File: src/rtl/traffic_pkg.sv
`default_nettype none
// ============================================================================
//  Module      : traffic_pkg
//  Description : Shared types and constants for the intersection controller:
//                FSM state encoding, interval selector codes, default
//                interval lengths.
//  Revision    : 1.0 - initial release
// ============================================================================
package traffic_pkg;

    // Controller states; the numeric codes are visible on the state output
    typedef enum logic [1:0] {
        GREEN_BASE = 2'd0,
        GREEN_EXT  = 2'd1,
        YELLOW     = 2'd2,
        WALK       = 2'd3
    } state_t;

    // Interval register selector codes
    localparam logic [1:0] SEL_BASE = 2'd0;
    localparam logic [1:0] SEL_EXT  = 2'd1;
    localparam logic [1:0] SEL_YEL  = 2'd2;
    localparam logic [1:0] SEL_WALK = 2'd3;

    // Interval register reset values, in seconds
    localparam int c_def_base = 6;
    localparam int c_def_ext  = 3;
    localparam int c_def_yel  = 2;
    localparam int c_def_walk = 3;

endpackage
`default_nettype wire

File: src/rtl/phase_timer.sv
`default_nettype none
// ============================================================================
//  Module      : phase_timer
//  Description : Interval timer. A prescaler divides clk down to one tick per
//                second; a second counter runs from 0 and flags expiry in
//                the last cycle of a value-second interval. load restarts
//                both counters.
//  Revision    : 1.0 - initial release
// ============================================================================
module phase_timer #(
    parameter int TIME_W   = 4,
    parameter int TICK_DIV = 1
) (
    input  logic              clk,
    input  logic              reset,
    input  logic              load,
    input  logic [TIME_W-1:0] value,
    output logic              expired
);

    logic              w_tick;
    logic [TIME_W-1:0] r_sec;

    generate
        if (TICK_DIV > 1) begin : g_prescaler
            localparam int c_pw = $clog2(TICK_DIV);
            localparam logic [c_pw-1:0] c_last = c_pw'(TICK_DIV - 1);
            logic [c_pw-1:0] r_presc;

            // Cycle-within-second counter, realigned on every load
            always_ff @(posedge clk or posedge reset) begin
                if (reset) begin
                    r_presc <= '0;
                end else if (load || w_tick) begin
                    r_presc <= '0;
                end else begin
                    r_presc <= r_presc + c_pw'(1);
                end
            end

            assign w_tick = (r_presc == c_last);
        end else begin : g_no_prescaler
            assign w_tick = 1'b1;
        end
    endgenerate

    // Elapsed-seconds counter for the running interval
    always_ff @(posedge clk or posedge reset) begin
        if (reset) begin
            r_sec <= '0;
        end else if (load) begin
            r_sec <= '0;
        end else if (w_tick) begin
            r_sec <= r_sec + TIME_W'(1);
        end
    end

    // Last cycle of the last second of the interval
    assign expired = w_tick && (r_sec == value - TIME_W'(1));

endmodule
`default_nettype wire

File: src/rtl/traffic_phase_controller.sv
`default_nettype none
// ============================================================================
//  Module      : traffic_phase_controller
//  Description : N-approach round-robin traffic-light controller with
//                demand skipping, green extension, end-of-cycle pedestrian
//                walk interval and runtime-programmable interval lengths.
//  Revision    : 1.0 - initial release
// ============================================================================
module traffic_phase_controller
    import traffic_pkg::*;
#(
    parameter int                NUM_PHASES = 3,
    parameter int                TIME_W     = 4,
    parameter int                TICK_DIV   = 1,
    parameter logic [TIME_W-1:0] DEF_BASE   = TIME_W'(c_def_base),
    parameter logic [TIME_W-1:0] DEF_EXT    = TIME_W'(c_def_ext),
    parameter logic [TIME_W-1:0] DEF_YEL    = TIME_W'(c_def_yel),
    parameter logic [TIME_W-1:0] DEF_WALK   = TIME_W'(c_def_walk)
) (
    input  logic                  clk,
    input  logic                  reset,
    input  logic [NUM_PHASES-1:0] sensor,
    input  logic                  walk_request,
    input  logic                  reprogram,
    input  logic [1:0]            time_parameter_selector,
    input  logic [TIME_W-1:0]     time_value,
    output logic [NUM_PHASES-1:0] red,
    output logic [NUM_PHASES-1:0] yellow,
    output logic [NUM_PHASES-1:0] green,
    output logic                  walk_light,
    output logic [1:0]            phase,
    output logic [1:0]            state,
    output logic                  expired
);

    logic [NUM_PHASES-1:0] r_sensor_meta, r_sensor_sync;
    logic                  r_walk_meta, r_walk_sync;
    logic                  r_prog_meta, r_prog_sync, r_prog_dly;
    logic                  w_prog_pulse;

    logic [TIME_W-1:0]     r_int_base, r_int_ext, r_int_yel, r_int_walk;
    logic [TIME_W-1:0]     w_interval;

    state_t                r_state, w_state_nxt;
    logic [1:0]            r_phase, w_phase_nxt;
    logic                  r_walk_pend;
    logic                  w_expired;

    logic                  w_sensor_cur;
    logic                  w_side_demand;
    logic [1:0]            w_next_phase;
    logic                  w_restart;

    // Two-flop synchronisers, plus one extra stage on reprogram for edge detect
    always_ff @(posedge clk or posedge reset) begin
        if (reset) begin
            r_sensor_meta <= '0;
            r_sensor_sync <= '0;
            r_walk_meta   <= 1'b0;
            r_walk_sync   <= 1'b0;
            r_prog_meta   <= 1'b0;
            r_prog_sync   <= 1'b0;
            r_prog_dly    <= 1'b0;
        end else begin
            r_sensor_meta <= sensor;
            r_sensor_sync <= r_sensor_meta;
            r_walk_meta   <= walk_request;
            r_walk_sync   <= r_walk_meta;
            r_prog_meta   <= reprogram;
            r_prog_sync   <= r_prog_meta;
            r_prog_dly    <= r_prog_sync;
        end
    end

    assign w_prog_pulse = r_prog_sync & ~r_prog_dly;

    // Interval registers; a zero write is discarded so no interval can be empty
    always_ff @(posedge clk or posedge reset) begin
        if (reset) begin
            r_int_base <= DEF_BASE;
            r_int_ext  <= DEF_EXT;
            r_int_yel  <= DEF_YEL;
            r_int_walk <= DEF_WALK;
        end else if (w_prog_pulse && (time_value != '0)) begin
            case (time_parameter_selector)
                SEL_BASE: r_int_base <= time_value;
                SEL_EXT:  r_int_ext  <= time_value;
                SEL_YEL:  r_int_yel  <= time_value;
                default:  r_int_walk <= time_value;
            endcase
        end
    end

    // Interval length of the state currently being timed
    always_comb begin
        w_interval = r_int_base;
        case (r_state)
            GREEN_BASE: w_interval = r_int_base;
            GREEN_EXT:  w_interval = r_int_ext;
            YELLOW:     w_interval = r_int_yel;
            WALK:       w_interval = r_int_walk;
        endcase
    end

    // Every expiry enters a state (possibly the same one), so it always reloads
    phase_timer #(
        .TIME_W   (TIME_W),
        .TICK_DIV (TICK_DIV)
    ) u_timer (
        .clk     (clk),
        .reset   (reset),
        .load    (w_expired | w_prog_pulse),
        .value   (w_interval),
        .expired (w_expired)
    );

    // Demand summary: own-approach sensor, any side street, next served phase
    always_comb begin
        w_sensor_cur  = 1'b0;
        w_side_demand = 1'b0;
        w_next_phase  = 2'd0;
        for (int k = 0; k < NUM_PHASES; k++) begin
            if (r_phase == 2'(k)) begin
                w_sensor_cur = r_sensor_sync[k];
            end
            if (k >= 1) begin
                w_side_demand = w_side_demand | r_sensor_sync[k];
            end
        end
        // Descending scan so the lowest qualifying approach wins
        for (int k = NUM_PHASES - 1; k >= 1; k--) begin
            if ((2'(k) > r_phase) && r_sensor_sync[k]) begin
                w_next_phase = 2'(k);
            end
        end
    end

    // Main street keeps green when nobody else is waiting
    assign w_restart = (r_phase == 2'd0) && !w_side_demand && !r_walk_pend;

    // Next-state logic; reprogram overrides everything and restarts the cycle
    always_comb begin
        w_state_nxt = r_state;
        w_phase_nxt = r_phase;
        if (w_prog_pulse) begin
            w_state_nxt = GREEN_BASE;
            w_phase_nxt = 2'd0;
        end else if (w_expired) begin
            case (r_state)
                GREEN_BASE: begin
                    if (w_sensor_cur) begin
                        w_state_nxt = GREEN_EXT;
                    end else if (w_restart) begin
                        w_state_nxt = GREEN_BASE;
                        w_phase_nxt = 2'd0;
                    end else begin
                        w_state_nxt = YELLOW;
                    end
                end
                GREEN_EXT: begin
                    if (w_restart) begin
                        w_state_nxt = GREEN_BASE;
                        w_phase_nxt = 2'd0;
                    end else begin
                        w_state_nxt = YELLOW;
                    end
                end
                YELLOW: begin
                    if ((w_next_phase == 2'd0) && r_walk_pend) begin
                        w_state_nxt = WALK;
                    end else begin
                        w_state_nxt = GREEN_BASE;
                        w_phase_nxt = w_next_phase;
                    end
                end
                WALK: begin
                    w_state_nxt = GREEN_BASE;
                    w_phase_nxt = 2'd0;
                end
            endcase
        end
    end

    // State and phase registers
    always_ff @(posedge clk or posedge reset) begin
        if (reset) begin
            r_state <= GREEN_BASE;
            r_phase <= 2'd0;
        end else begin
            r_state <= w_state_nxt;
            r_phase <= w_phase_nxt;
        end
    end

    // Pedestrian latch; a request seen on the WALK entry cycle is not lost
    always_ff @(posedge clk or posedge reset) begin
        if (reset) begin
            r_walk_pend <= 1'b0;
        end else if (r_walk_sync) begin
            r_walk_pend <= 1'b1;
        end else if ((w_state_nxt == WALK) && (r_state != WALK)) begin
            r_walk_pend <= 1'b0;
        end
    end

    // Lamp decode from registered state and phase only
    always_comb begin
        red        = '1;
        yellow     = '0;
        green      = '0;
        walk_light = (r_state == WALK);
        for (int k = 0; k < NUM_PHASES; k++) begin
            if (r_phase == 2'(k)) begin
                case (r_state)
                    GREEN_BASE, GREEN_EXT: begin
                        green[k] = 1'b1;
                        red[k]   = 1'b0;
                    end
                    YELLOW: begin
                        yellow[k] = 1'b1;
                        red[k]    = 1'b0;
                    end
                    default: ;
                endcase
            end
        end
    end

    assign phase   = r_phase;
    assign state   = r_state;
    assign expired = w_expired;

endmodule
`default_nettype wire

File: config.mk
export PLATFORM = ihp-sg13g2
export DESIGN_NAME = traffic_phase_controller
export DESIGN_NICKNAME = d
export VERILOG_FILES = /design/src/rtl/traffic_pkg.sv /design/src/rtl/phase_timer.sv /design/src/rtl/traffic_phase_controller.sv
export SDC_FILE = /design/constraint.sdc
export NUM_CORES = 1
export LEC_CHECK = 0
export ABC_CLOCK_PERIOD_IN_PS = 1600
export BUFFER_PORTS_ARGS = -buffer_cell sg13g2_buf_4
export CAP_MARGIN = 5
export CORE_MARGIN = 17
export CORE_UTILIZATION = 58
export CTS_BUF_LIST = sg13g2_buf_8
export DETAILED_ROUTE_END_ITERATION = 8
export HOLD_SLACK_MARGIN = 0.15
export PLACE_DENSITY = 0.91
export RECOVER_POWER = 100
export SLEW_MARGIN = 30
export SYNTH_ARGS = -nofsm -noshare
export SYNTH_HDL_FRONTEND = slang
export SYNTH_SLANG_ARGS = --single-unit
File: constraint.sdc
create_clock -name clk -period 1.6 [get_ports clk]
set_input_delay 0.16 -clock clk [delete_from_list [all_inputs] [get_ports clk]]
set_output_delay 0.16 -clock clk [all_outputs]
set_load 0.005 [all_outputs]
======== After elaboration in Yosys (flattened, before gate mapping) ========
Cells that the tools add are included.
cells by class
  shift operators ......................... 0
  equality and inequality tests ........... 12
  div/mod/pow operators ................... 0
  $lt $le $gt $ge ......................... 2
  multiply operators ...................... 0
  bitwise gates (word level) .............. 5
  muxes and demuxes ....................... 33
  add/sub/neg operators ................... 2
  reductions and logical operators ........ 24
operator list
  operator               count
  $mux W2                12
  $mux W1                17
  $pmux W2 S4            2
  $pmux W4 S4            1
  $eq A2 B2 Y1 const B   5
  $logic_not A2 Y1       4
  $reduce_and A2 Y1      4
  $logic_and A1 B1 Y1    7
  $eq A2 B1 Y1 const B   3
  $ne A3 B3 Y1 const B   2
  $reduce_or A3 Y1       2
  $add A4 B1 Y4 const B  1
  $eq A4 B4 Y1           1
  $mux W4                1
  $reduce_bool A2 Y1     2
  $reduce_bool A4 Y1     1
  $sub A4 B1 Y4 const B  1
  $reduce_and A3 Y1      1
  $gt A1 B2 Y1 const A   1
  $gt A2 B2 Y1 const A   1
  $logic_not A1 Y1       2
  $ne A2 B2 Y1 const B   1
  $not A1 Y1             2
  $or A1 B1 Y1           2
  other kinds (2)        2
storage, ports and cells
  register bits after elaboration ......... 36
  bits in read-only memories .............. 0
  bits in writable memories ............... 0
  word-level logic and storage cells ...... 93
  bits in latches ......................... 0
  memories kept ........................... 0
  output and inout port bits .............. 15
  bits of input ports ..................... 13

======== Depth between registers and ports, before layout ========
Gate-level depths: netlist of run 1.
  word-level depth ........................ 14
  mapped depth ............................ 10
  depth with buffers taken out ............ 8

======== Modules after synthesis ========
From an unflattened synthesis of run 1, not the netlist that was laid out.
second synthesis, totals
  cells, all modules ...................... 156
  area, all modules ....................... 3097.2 µm²
by module, submodules not included
  module                    sequential area each (µm²)  area an instance (µm²)  cells each  instances
  traffic_phase_controller  1567.6                      2661.7                  128         1
  phase_timer               196.0                       435.5                   28          1

======== Worst setup path after synthesis of run 1 ========
Ideal clock, no wire load.
  path kind ............................... register to register
  from .................................... register r_state[0], in the netlist state[0]
  to ...................................... register r_phase[0], in the netlist phase[0]
  arrival time ............................ 1.311 ns
  clock period less this slack ............ 1.436 ns
  required time ........................... 1.476 ns
  stages on the path, launching flop included .. 9
  path slack .............................. 0.164 ns
  buffers on the path ..................... 1
  library setup time ...................... 0.124 ns
  cell sequence ........................... dfrbpq_1 > buf_16 > mux4_1 > xor2_1 > and4_1 > o21ai_1 > a221oi_1 > nand3_1 > a21oi_1
between the ends
  word-level cells in the longest chain between the ends .. 6
  elaborated cells between the ends (all ways) .. 14
  classes of those cells .................. 1 x add/sub; 6 x eq/ne; 4 x mux; 3 x reduce/logical
ends and longest elaborated chain
  what                                        line                                                             RTL
  start, declared                             traffic_phase_controller.sv:44                                   state_t r_state, w_state_nxt;
  start signal, assigned                      traffic_phase_controller.sv:190                                  r_state <= w_state_nxt;
  $eq A2 B2 Y1, or another cell as far along  traffic_phase_controller.sv:97, traffic_phase_controller.sv:149
  $pmux W4 S4                                 traffic_phase_controller.sv:97                                   case (r_state)
  $sub A4 B1 Y4                               phase_timer.sv:59                                                assign expired = w_tick && (r_sec == value - TIME_W'(1));
  $eq A4 B4 Y1                                phase_timer.sv:59
  $reduce_bool A2 Y1 (no line)                n/a
  $reduce_and A3 Y1 (no line)                 n/a
  end signal, assigned                        traffic_phase_controller.sv:191                                  r_phase <= w_phase_nxt;
  end, declared                               traffic_phase_controller.sv:45                                   logic [1:0] r_phase, w_phase_nxt;
Several ways; a longest one is shown, not always the timed one. The select of a mux whose other input is x is not followed.
A chain may end at the register's enable or synchronous reset.

======== Worst setup path in the final report of run 1 ========
  from .................................... register r_state[1], in the netlist state[1]
  to ...................................... output expired
between the ends
  word-level cells in the longest chain between the ends .. 4
  elaborated cells between the ends (all ways) .. 7
  classes of those cells .................. 1 x add/sub; 4 x eq/ne; 1 x mux; 1 x reduce/logical
ends and longest elaborated chain
  what                                        line                            RTL
  $eq A2 B2 Y1, or another cell as far along  traffic_phase_controller.sv:97
  $pmux W4 S4 (*)                             traffic_phase_controller.sv:97
  $sub A4 B1 Y4 (*)                           phase_timer.sv:59
  $eq A4 B4 Y1 (*)                            phase_timer.sv:59
  end, declared                               traffic_phase_controller.sv:33  output logic expired
Every way passes the cells marked *; elsewhere a longest branch is shown, timed or not.

==> metrics.cfg, run 1 <==
[synth]
synthCells=173
yosys_warnings=1
ys_types=28
synth_common_cells=36 x dfrbpq_1, 22 x nor2_1, 20 x nand2_1
synth-main-ff-cell=dfrbpq_1
synth_most_common_cell=dfrbpq_1
ys_seq_elements=36
ys_seq_area_share_pct=54.4
syn_area_sq_um=3240
yosysTopAreaCell=dfrbpq_1
synth.top_cell.area_share_pct=54.4
synthTopCellsByArea=dfrbpq_1 54%, mux4_1 5.9%, mux2_1 5.6%
avgSynthCellArea_sq_um=18.8
syn-num-nets=186

[clock_tree]
cts_root_buffer=buf_8
cts_tree=built
htreeDepth=3
cts_sinks=36
numCtsBuffers=9
cts_max_path_buffers=2
insertion_delay_ps=170
clk_pin_slew_ps=30

[die]
start_util_pct=60.7
die_width_microns=109
io_pins=28
coreArea_sq_um=5340
num_rows=19
die_h_microns=109
dieArea_sq_um=11800
taps=0

[critical_path]
worstSetupStartpointType=flop
path_class=flop to primary output
cp_max_fo=7
end_kind=primary output
required_ps=1440
crit_arrival_ps=1400

[power]
power.density_nw_per_um2=684
finalPower_mw=2.74
power.leakage_nw=115
ir_worst_vdd_mv=5.20

[timing]
relSlewSlack_pct=82.9
setup_viol=0
finalHoldViolations=0
worstMarginPinSlew_ps=429
fin_skew_ps=1.24
whs_ps=161
max_freq_mhz=640
min_period_over_period_pct=97.7
finalCriticalPeriod_ps=1560
rsz0062_at_grt=true
maxSlewViolCount=0
drv_fanout=0

[placement]
dp_hpwl_mm=4.35
place_congestion=0.474
portBuffers=27

[routing]
dr.pass1.iters=4
num_vias=1466
ant_nets=0
wire_per_inst_microns=25.2
remaining_drc_errors=0
drt-total-wl_mm=5.81
drtIter0Drc=67
viasPerCell=6.37

[global_routing]
grt_pass1_wl_mm=9.31
grt_max_degree=9
antenna_found_initial=0
overflow=0
grt_pass1_vias=1396
grt_usage_pct=7.13

[final_layout]
area_delta_synth_final_pct=23.4
num-nets-final=241
drive_gt1_share_pct=15.7
antenna_cells=0
fillCellCount=218

[hold_path]
hold_class=input port to flop

[outcome]
status=finished, final reports clean

[flow_run]
cap_violations=0

==> metrics by stage <==
stage / instances / TNS (ps) / worst slack (ps) / utilization, % / cell area, sq um
3_3_place_gp: 204 / 0 / 107 / 67.5 / 3610
5_1_grt: 230 / -174 / -69.5 / 74.9 / 4000
2_1_floorplan: 173 / 0 / 164 / - / 3240
4_1_cts: 224 / 0 / 12.7 / 73.9 / 3950
6_report: 230 / 0 / 37.3 / 74.9 / 4000
3_5_place_dp: 204 / -35.3 / -35.3 / 67.5 / 3610
==> sequential cells by signal (all words and copies together) (netlist names), 2 cells and up <==
register and count:
r_sensor_sync 3, r_int_ext 4, r_int_walk 4, r_sensor_meta 3, r_int_yel 4, phase 2
state 2, r_int_base 4, u_timer.r_sec 4
==> critical path, stage by stage (launching register included) <==
cell and delay (ps):
dfrbpq_2 230, inv_4 60, mux4_1 280, buf_1 100, or3_1 160, and2_1 100, a21o_2 140, inv_1 60
buf_4 100
==> cell type report <==
class,instances,area [sq um],area share [%]
inverters,15,88.9,2.22
clock inverters,4,21.8,0.544
multi-input cells,117,1310,32.7
clock buffers,9,212,5.30
repair buffers,49,602,15.0
flip-flops and latches,36,1770,44.2
==> routing by layer <==
| metal | GRT usage, % | routed length, microns | vias to the layer above | part of all wire, % |
|---|---|---|---|---|
| Metal1 | - | - | 741 | - |
| Metal2 | 19.4 | 3100 | 661 | 53 |
| Metal3 | 10.1 | 2330 | 64 | 40 |
| Metal4 | 0.284 | 370 | 0 | 6.4 |
| Metal5 | 0 | 0 | - | 0 |
==> cell families after synthesis <==
family	Yosys count	share of synthesized area, %
and+or+nand+nor	74	19.1
DFF	36	54.4
AOI/OAI and AO/OA	23	7.38
buffers and inverters	20	5.43
muxes	15	11.5
xor gates and xnor gates	5	2.24
==> what timing repair did <==
action	4_1_cts	5_1_grt
setup endpoints to repair	4	4
setup buffers	2	6
hold buffers	5	0
pin swaps	1	6
gates resized for setup	4	3
hold endpoints to repair	5	0
==> path summary, 6_finish.rpt <==
kind                                  start  depth (start not counted)  slack (ps)                to
setup / recovery                   state[1]                          8          40           expired
hold / removal                time_value[1]                          2         160      r_int_yel[1]
min in group asynchronous             reset                          2         480      r_int_ext[0]
setup reg to reg                   state[1]                          9          40       r_walk_pend
hold reg to reg            r_sensor_meta[0]                          0         190  r_sensor_sync[0]
max in group asynchronous             reset                          4         740       r_prog_sync
==> cells in the final DEF, fill, tap and decap left out, types with 5 or more instances in the layout <==
master	count
dlygate4sd3_1	5
inv_1	17
buf_1	14
buf_8	9
buf_4	18
nor2_1	22
nand2b_1	9
nand3_1	8
dfrbpq_1	34
mux4_1	5
nand2_1	19
o21ai_1	10
a21oi_1	6
mux2_1	10
dlygate4sd2_1	9
==> where the power goes <==
group,internal [mW],total [mW],switching (mW)
logic,0.306,0.588,0.281
registers,1.41,1.50,0.0878
clock network,0.419,0.654,0.235
total,2.14,2.74,0.604
Note: power is estimated with default switching activity, not from simulation.
==> run 2: changes to the inputs <==
Settings changed: CORE_MARGIN 17 to 20.
==> run 2 against run 1 <==
Net effect: clock-buffer cell count stayed put; sequential share of layout area decreased by 0.44 points; flip-flop and latch count unchanged; worst hold slack better by 6.3 ps; first-iteration DRC count grew 39%; fmax hardly changed; clock skew grew 2.4 ps; sequential power about the same; clock power is 1% higher; register-to-register slack gained 20 ps; routed wire length is 4.3% higher; critical path type unchanged; largest power group unchanged.
==> metrics.cfg, run 2 (synthesis gave the netlist of run 1 again) <==
[timing]
fin_setup_tns_ps=0  ; unchanged
whs_ps=167  ; was 161 ps
finalCriticalPeriod_ps=1560  ; about the same
setup_viol=0  ; unchanged
relSlewSlack_pct=86.4  ; was 82.9%
drv_fanout=0  ; unchanged
worstMarginPinSlew_ps=341  ; was 429 ps
maxSlewViolCount=0  ; unchanged
min_period_over_period_pct=97.6  ; was 97.7%
fin_skew_ps=3.65  ; was 1.24 ps
finalHoldViolations=0  ; unchanged
finalWorstSetupSlack_ps=37.9  ; was 37.3 ps
max_freq_mhz=640  ; about the same

[placement]
dpl-instance-area_sq_um=3620  ; was 3610 sq um
dp_cells=205  ; was 204
place_congestion=0.522  ; was 0.474
portBuffers=27  ; unchanged
dp_hpwl_mm=4.46  ; was 4.35 mm
place_ws_ps=22.6  ; was -35.3 ps

[hold_path]
whs_endpoint=r_int_yel[2]  ; was r_int_yel[1]
hold_path_depth=3  ; was 2
hold_class=input port to flop  ; unchanged
hp-start=time_value[2]  ; was time_value[1]

[global_routing]
grt.metal4_usage_pct=0.900  ; was 0.284%
antenna_found_initial=0  ; unchanged
grt_usage_pct=6.56  ; was 7.13%
grtUsagemetal2_pct=16.8  ; was 19.4%
grt_use_metal3_pct=9.61  ; was 10.1%
overflow=0  ; unchanged
grt_max_degree=9  ; unchanged
grt_pass1_vias=1470  ; was 1396
gr-max-usage-layer=Metal2  ; unchanged
grt_pass1_wl_mm=9.19  ; was 9.31 mm

[final_layout]
final_cell_mix=34 x dfrbpq_1, 22 x nor2_1, 22 x buf_1  ; was 34 x dfrbpq_1, 22 x nor2_1, 19 x nand2_1
final_common_cell=dfrbpq_1  ; unchanged
final_util_pct=75.7  ; was 74.9%
area_delta_synth_final_pct=24.6  ; was 23.4%
design_area_sq_um=4040  ; was 4000 sq um
final_cells=236  ; was 230
drive_gt1_share_pct=10.2  ; was 15.7%
num-nets-final=247  ; was 241
antenna_cells=0  ; unchanged

[power]
seq_power_share_pct=54.1  ; was 54.7%
p_switching_uw=624  ; was 604 uW
power.leakage_nw=113  ; was 115 nW
pwr-share-clk_pct=23.8  ; was 23.9%
intPower_mw=2.15  ; was 2.14 mW
power_frac_comb_pct=22.1  ; was 21.5%
finalPower_mw=2.77  ; was 2.74 mW
ir_worst_vdd_mv=5.65  ; was 5.20 mV
swShare_pct=22.5  ; was 22.0%
power.density_nw_per_um2=686  ; was 684 nW/um^2

[routing]
drtIter0Drc=93  ; was 67
wire_per_inst_microns=25.7  ; was 25.2 microns
remaining_drc_errors=0  ; unchanged
wl_metal2_mm=3.26  ; was 3.10 mm
drt-total-wl_mm=6.05  ; was 5.81 mm
dr.pass1.iters=4  ; unchanged
wl_metal4_microns=331  ; was 370 microns
ant_nets=0  ; unchanged
viasPerCell=6.25  ; was 6.37
num_vias=1476  ; was 1466
route.metal3.wl_mm=2.46  ; was 2.33 mm

[clock_tree]
numCtsBuffers=9  ; unchanged
cts_tree=built  ; unchanged
clk_pin_slew_ps=30  ; about the same
cts_root_buffer=buf_8  ; unchanged
cts_sinks=36  ; unchanged
cts_max_path_buffers=2  ; unchanged
insertion_delay_ps=170  ; about the same
htreeDepth=3  ; unchanged

[flow_run]
cap_violations=0  ; unchanged

[critical_path]
timing.rr.start=state[1]  ; unchanged
required_ps=1440  ; about the same
cp_cell_sequence=inv_4 -> mux4_1 -> buf_1 -> a21oi_1 -> o21ai_1 -> a21o_2 -> inv_2 -> buf_4  ; was inv_4 -> mux4_1 -> buf_1 -> or3_1 -> and2_1 -> a21o_2 -> inv_1 -> buf_4
slowest_delay_ps=240  ; was 280 ps
crit_arrival_ps=1400  ; about the same
worstSetupStartpointType=flop  ; unchanged
crit_path_top_delay_cell=dfrbpq_2  ; was mux4_1
rrSetupSlack_ps=60  ; was 40 ps
path_class=flop to primary output  ; unchanged
end_kind=primary output  ; unchanged
cp_max_fo=6  ; was 7
reg2reg_to=r_walk_pend  ; unchanged
reg2regPathDepth=9  ; unchanged

[die]
num_rows=19  ; unchanged
taps=0  ; unchanged
io_pins=28  ; unchanged
dieArea_sq_um=13200  ; was 11800 sq um
start_util_pct=60.7  ; unchanged
coreArea_sq_um=5340  ; unchanged
die_h_microns=115  ; was 109 microns
die_width_microns=115  ; was 109 microns

[outcome]
status=finished, final reports clean  ; unchanged

## run 2: final cells by class
cell class | count | area, sq um
clock inverter | 4 | 21.8
clock buffer | 9 | 212
timing repair buffer | 55 | 644
fill | 209 | 1300
multi-input combinational | 117 | 1310
inverter | 15 | 90.7
sequential | 36 | 1770
## run 2: per-layer routing
metal / part of all wire, % / up-vias
Metal1: - / 748
Metal2: 54 / 669
Metal3: 41 / 59
Metal4: 5.5 / 0
Metal5: 0 / -
## run 2: worst max path at each step
stage | slack [ps] | from | end
floorplan | 160 | state[0] | phase[0]
global placement | 110 | state[1] | r_walk_pend
detailed placement | 20 | state[1] | phase[0]
CTS | 3 | state[1] | expired
global route | -40 | state[1] | expired
finish | 40 | state[1] | expired
## run 2: power by group through the flow
stage          clock [mW]  combinational [mW]  sequential, mW
6_report            0.661               0.613            1.50
3_5_place_dp            0               0.528            1.50
5_1_grt             0.705               0.661            1.51
2_1_floorplan           0               0.420            1.47
3_3_place_gp            0               0.502            1.50
4_1_cts             0.666               0.543            1.50
## run 2: repair_timing
action                                  4_1_cts  5_1_grt
hold buffers                                  5        1
endpoints found under the setup margin        1        3
gates resized for setup                       5        2
pin swaps                                     0        6
endpoints found under the hold margin         5        1
setup buffers                                 0       12
## run 2: critical path, delay by kind of cell, from the launching register on
family / cells / cell delay, ps
buf+inv: 4 / 300
flops: 1 / 240
compound gates: 3 / 460
mux: 1 / 240
==> run 3: changes to the inputs <==
Settings changed: CELL_PAD_IN_SITES_DETAIL_PLACEMENT set to 1, CELL_PAD_IN_SITES_GLOBAL_PLACEMENT set to 1, CORE_UTILIZATION 58 to 47, PLACE_DENSITY 0.91 to 0.9.
==> run 3 against run 2 <==
Net effect: the run now ends with negative setup slack unresolved; fmax is 6.1% lower; cell area is 1.7% higher; clock power hardly changed; routed wire length is 28% higher; die area is 15% higher; sequential power hardly changed; clock skew hardly changed; worst hold slack worse by 5.4 ps; largest cell class unchanged; clock-buffer cell count stayed put.
==> metrics.cfg, run 3 (synthesis gave the netlist of run 1 again) <==
[critical_path]
end_kind=flop  ; was primary output
crit_path_top_delay_cell=mux4_1  ; was dfrbpq_2
rrSetupSlack_ps=-60  ; was 60 ps
required_ps=1640  ; was 1440 ps
slowest_delay_ps=250  ; was 240 ps
timing.rr.start=state[1]  ; unchanged
path_buf_inv=3  ; was 4
worstSetupStartpointType=flop  ; unchanged
reg2regPathDepth=9  ; unchanged
reg2reg_to=r_walk_pend  ; unchanged
cp_max_fo=5  ; was 6
path_class=flop to flop  ; was flop to primary output
crit_arrival_ps=1700  ; was 1400 ps
cp_cell_sequence=inv_2 -> mux4_1 -> buf_1 -> a21oi_1 -> o21ai_1 -> a21o_2 -> buf_1 -> mux2_1 -> a21oi_1  ; was inv_4 -> mux4_1 -> buf_1 -> a21oi_1 -> o21ai_1 -> a21o_2 -> inv_2 -> buf_4
crit_family=compound AO/OA/AOI/OAI gates  ; unchanged

[outcome]
status=finished, violations left  ; was finished, final reports clean
violations=negative setup slack

[placement]
portBuffers=27  ; unchanged
place_congestion=0.511  ; was 0.522
place_ws_ps=26.1  ; was 22.6 ps
dp_hpwl_mm=5.06  ; was 4.46 mm

[final_layout]
drive_gt1_share_pct=9.84  ; was 10.2%
fillCellCount=411  ; was 209
area_delta_synth_final_pct=26.7  ; was 24.6%
antenna_cells=0  ; unchanged
final_common_cell=dfrbpq_1  ; unchanged
final_cell_mix=34 x dfrbpq_1, 31 x buf_1, 22 x nor2_1  ; was 34 x dfrbpq_1, 22 x nor2_1, 22 x buf_1
num-nets-final=255  ; was 247
final_util_pct=62.7  ; was 75.7%

[routing]
num_vias=1635  ; was 1476
viasPerCell=6.70  ; was 6.25
remaining_drc_errors=0  ; unchanged
wl_metal4_microns=715  ; was 331 microns
dr.pass1.iters=4  ; unchanged
drtIter0Drc=91  ; was 93
top_layer=Metal5  ; was Metal4
wl_metal2_mm=4.04  ; was 3.26 mm
route.metal3.wl_mm=2.92  ; was 2.46 mm
drt-total-wl_mm=7.74  ; was 6.05 mm
ant_nets=0  ; unchanged
wire_per_inst_microns=31.7  ; was 25.7 microns

[global_routing]
grt_max_degree=9  ; unchanged
grt_usage_pct=6.64  ; was 6.56%
grt_pass1_wl_mm=11.1  ; was 9.19 mm
overflow=0  ; unchanged
grt_pass1_vias=1532  ; was 1470
antenna_found_initial=0  ; unchanged

[timing]
min_period_over_period_pct=104  ; was 97.6%
finalHoldViolations=0  ; unchanged
fin_skew_ps=3.37  ; was 3.65 ps
setup_viol=8  ; was 0
rsz0062_at_grt=true
worstMarginPinSlew_ps=333  ; was 341 ps
relSlewSlack_pct=86.7  ; was 86.4%
maxSlewViolCount=0  ; unchanged
finalWorstSetupSlack_ps=-62.9  ; was 37.9 ps
max_freq_mhz=601  ; was 640 MHz
drv_fanout=0  ; unchanged
whs_ps=162  ; was 167 ps
fin_setup_tns_ps=-219  ; was 0 ps
finalCriticalPeriod_ps=1660  ; was 1560 ps

[clock_tree]
clk_pin_slew_ps=30  ; about the same
insertion_delay_ps=170  ; about the same
htreeDepth=3  ; unchanged
cts_sinks=36  ; unchanged
cts_max_path_buffers=2  ; unchanged
cts_tree=built  ; unchanged
cts_root_buffer=buf_8  ; unchanged
numCtsBuffers=9  ; unchanged

[hold_path]
whs_endpoint=r_int_ext[1]  ; was r_int_yel[2]
hold_path_depth=2  ; was 3
hp-start=time_value[1]  ; was time_value[2]
hold_class=input port to flop  ; unchanged

[die]
die_h_microns=123  ; was 115 microns
io_pins=28  ; unchanged
die_width_microns=123  ; was 115 microns
taps=0  ; unchanged
coreArea_sq_um=6550  ; was 5340 sq um
num_rows=21  ; was 19
dieArea_sq_um=15100  ; was 13200 sq um
start_util_pct=49.5  ; was 60.7%

[flow_run]
cap_violations=0  ; unchanged

[power]
power.density_nw_per_um2=691  ; was 686 nW/um^2
power.leakage_nw=153  ; was 113 nW
finalPower_mw=2.84  ; was 2.77 mW
ir_worst_vdd_mv=4.90  ; was 5.65 mV

-- run 3: cell types whose count changed in the layout (fill, tap and decap cells not counted), sizes merged --
cell	before	now
buf	40	49
dlygate4sd3	6	5
-- run 3: where the power goes --
group / switching, mW / total, mW / internal (mW)
sequential: 0.0907 / 1.50 / 1.41
clock: 0.239 / 0.658 / 0.419
combinational: 0.339 / 0.682 / 0.343
total: 0.669 / 2.84 / 2.17
-- run 3: worst max-delay path by stage --
stage / slack (ps) / cells after the start / from / to
after floorplan: 160 / 8 / state[0] / phase[0]
after global placement: 140 / 7 / state[0] / phase[0]
after CTS: 20 / 7 / state[0] / expired
after detailed placement: 30 / 7 / state[0] / phase[0]
after global routing: -130 / 9 / state[1] / r_walk_pend
final: -60 / 9 / state[1] / r_walk_pend
-- run 3: cell type report --
type,count,area [sq um],share of cell area [%]
Sequential cell,36,1770,43.0
Multi-Input combinational cell,117,1310,31.8
Clock buffer,9,212,5.16
Inverter,15,87.1,2.12
Timing Repair Buffer,63,717,17.4
Clock inverter,4,21.8,0.530
-- run 3: timing repair --
action	in CTS	in global routing
endpoints found under the hold margin	5	0
pin swaps	1	9
hold buffers	5	0
endpoints found under the setup margin	2	8
resized for setup	3	5
setup buffers	5	11
-- run 3: per-stage QoR --
step,area (sq um),instances
after floorplan,3240,173
after global placement,3650,210
after detailed placement,3650,210
after CTS,4010,233
after global routing,4110,244
final,4110,244
-- run 3: routing by layer --
layer	global-route usage, %	vias up
Metal5	0	-
Metal4	0.123	11
Metal2	18.8	749
Metal1	-	766
Metal3	8.93	109
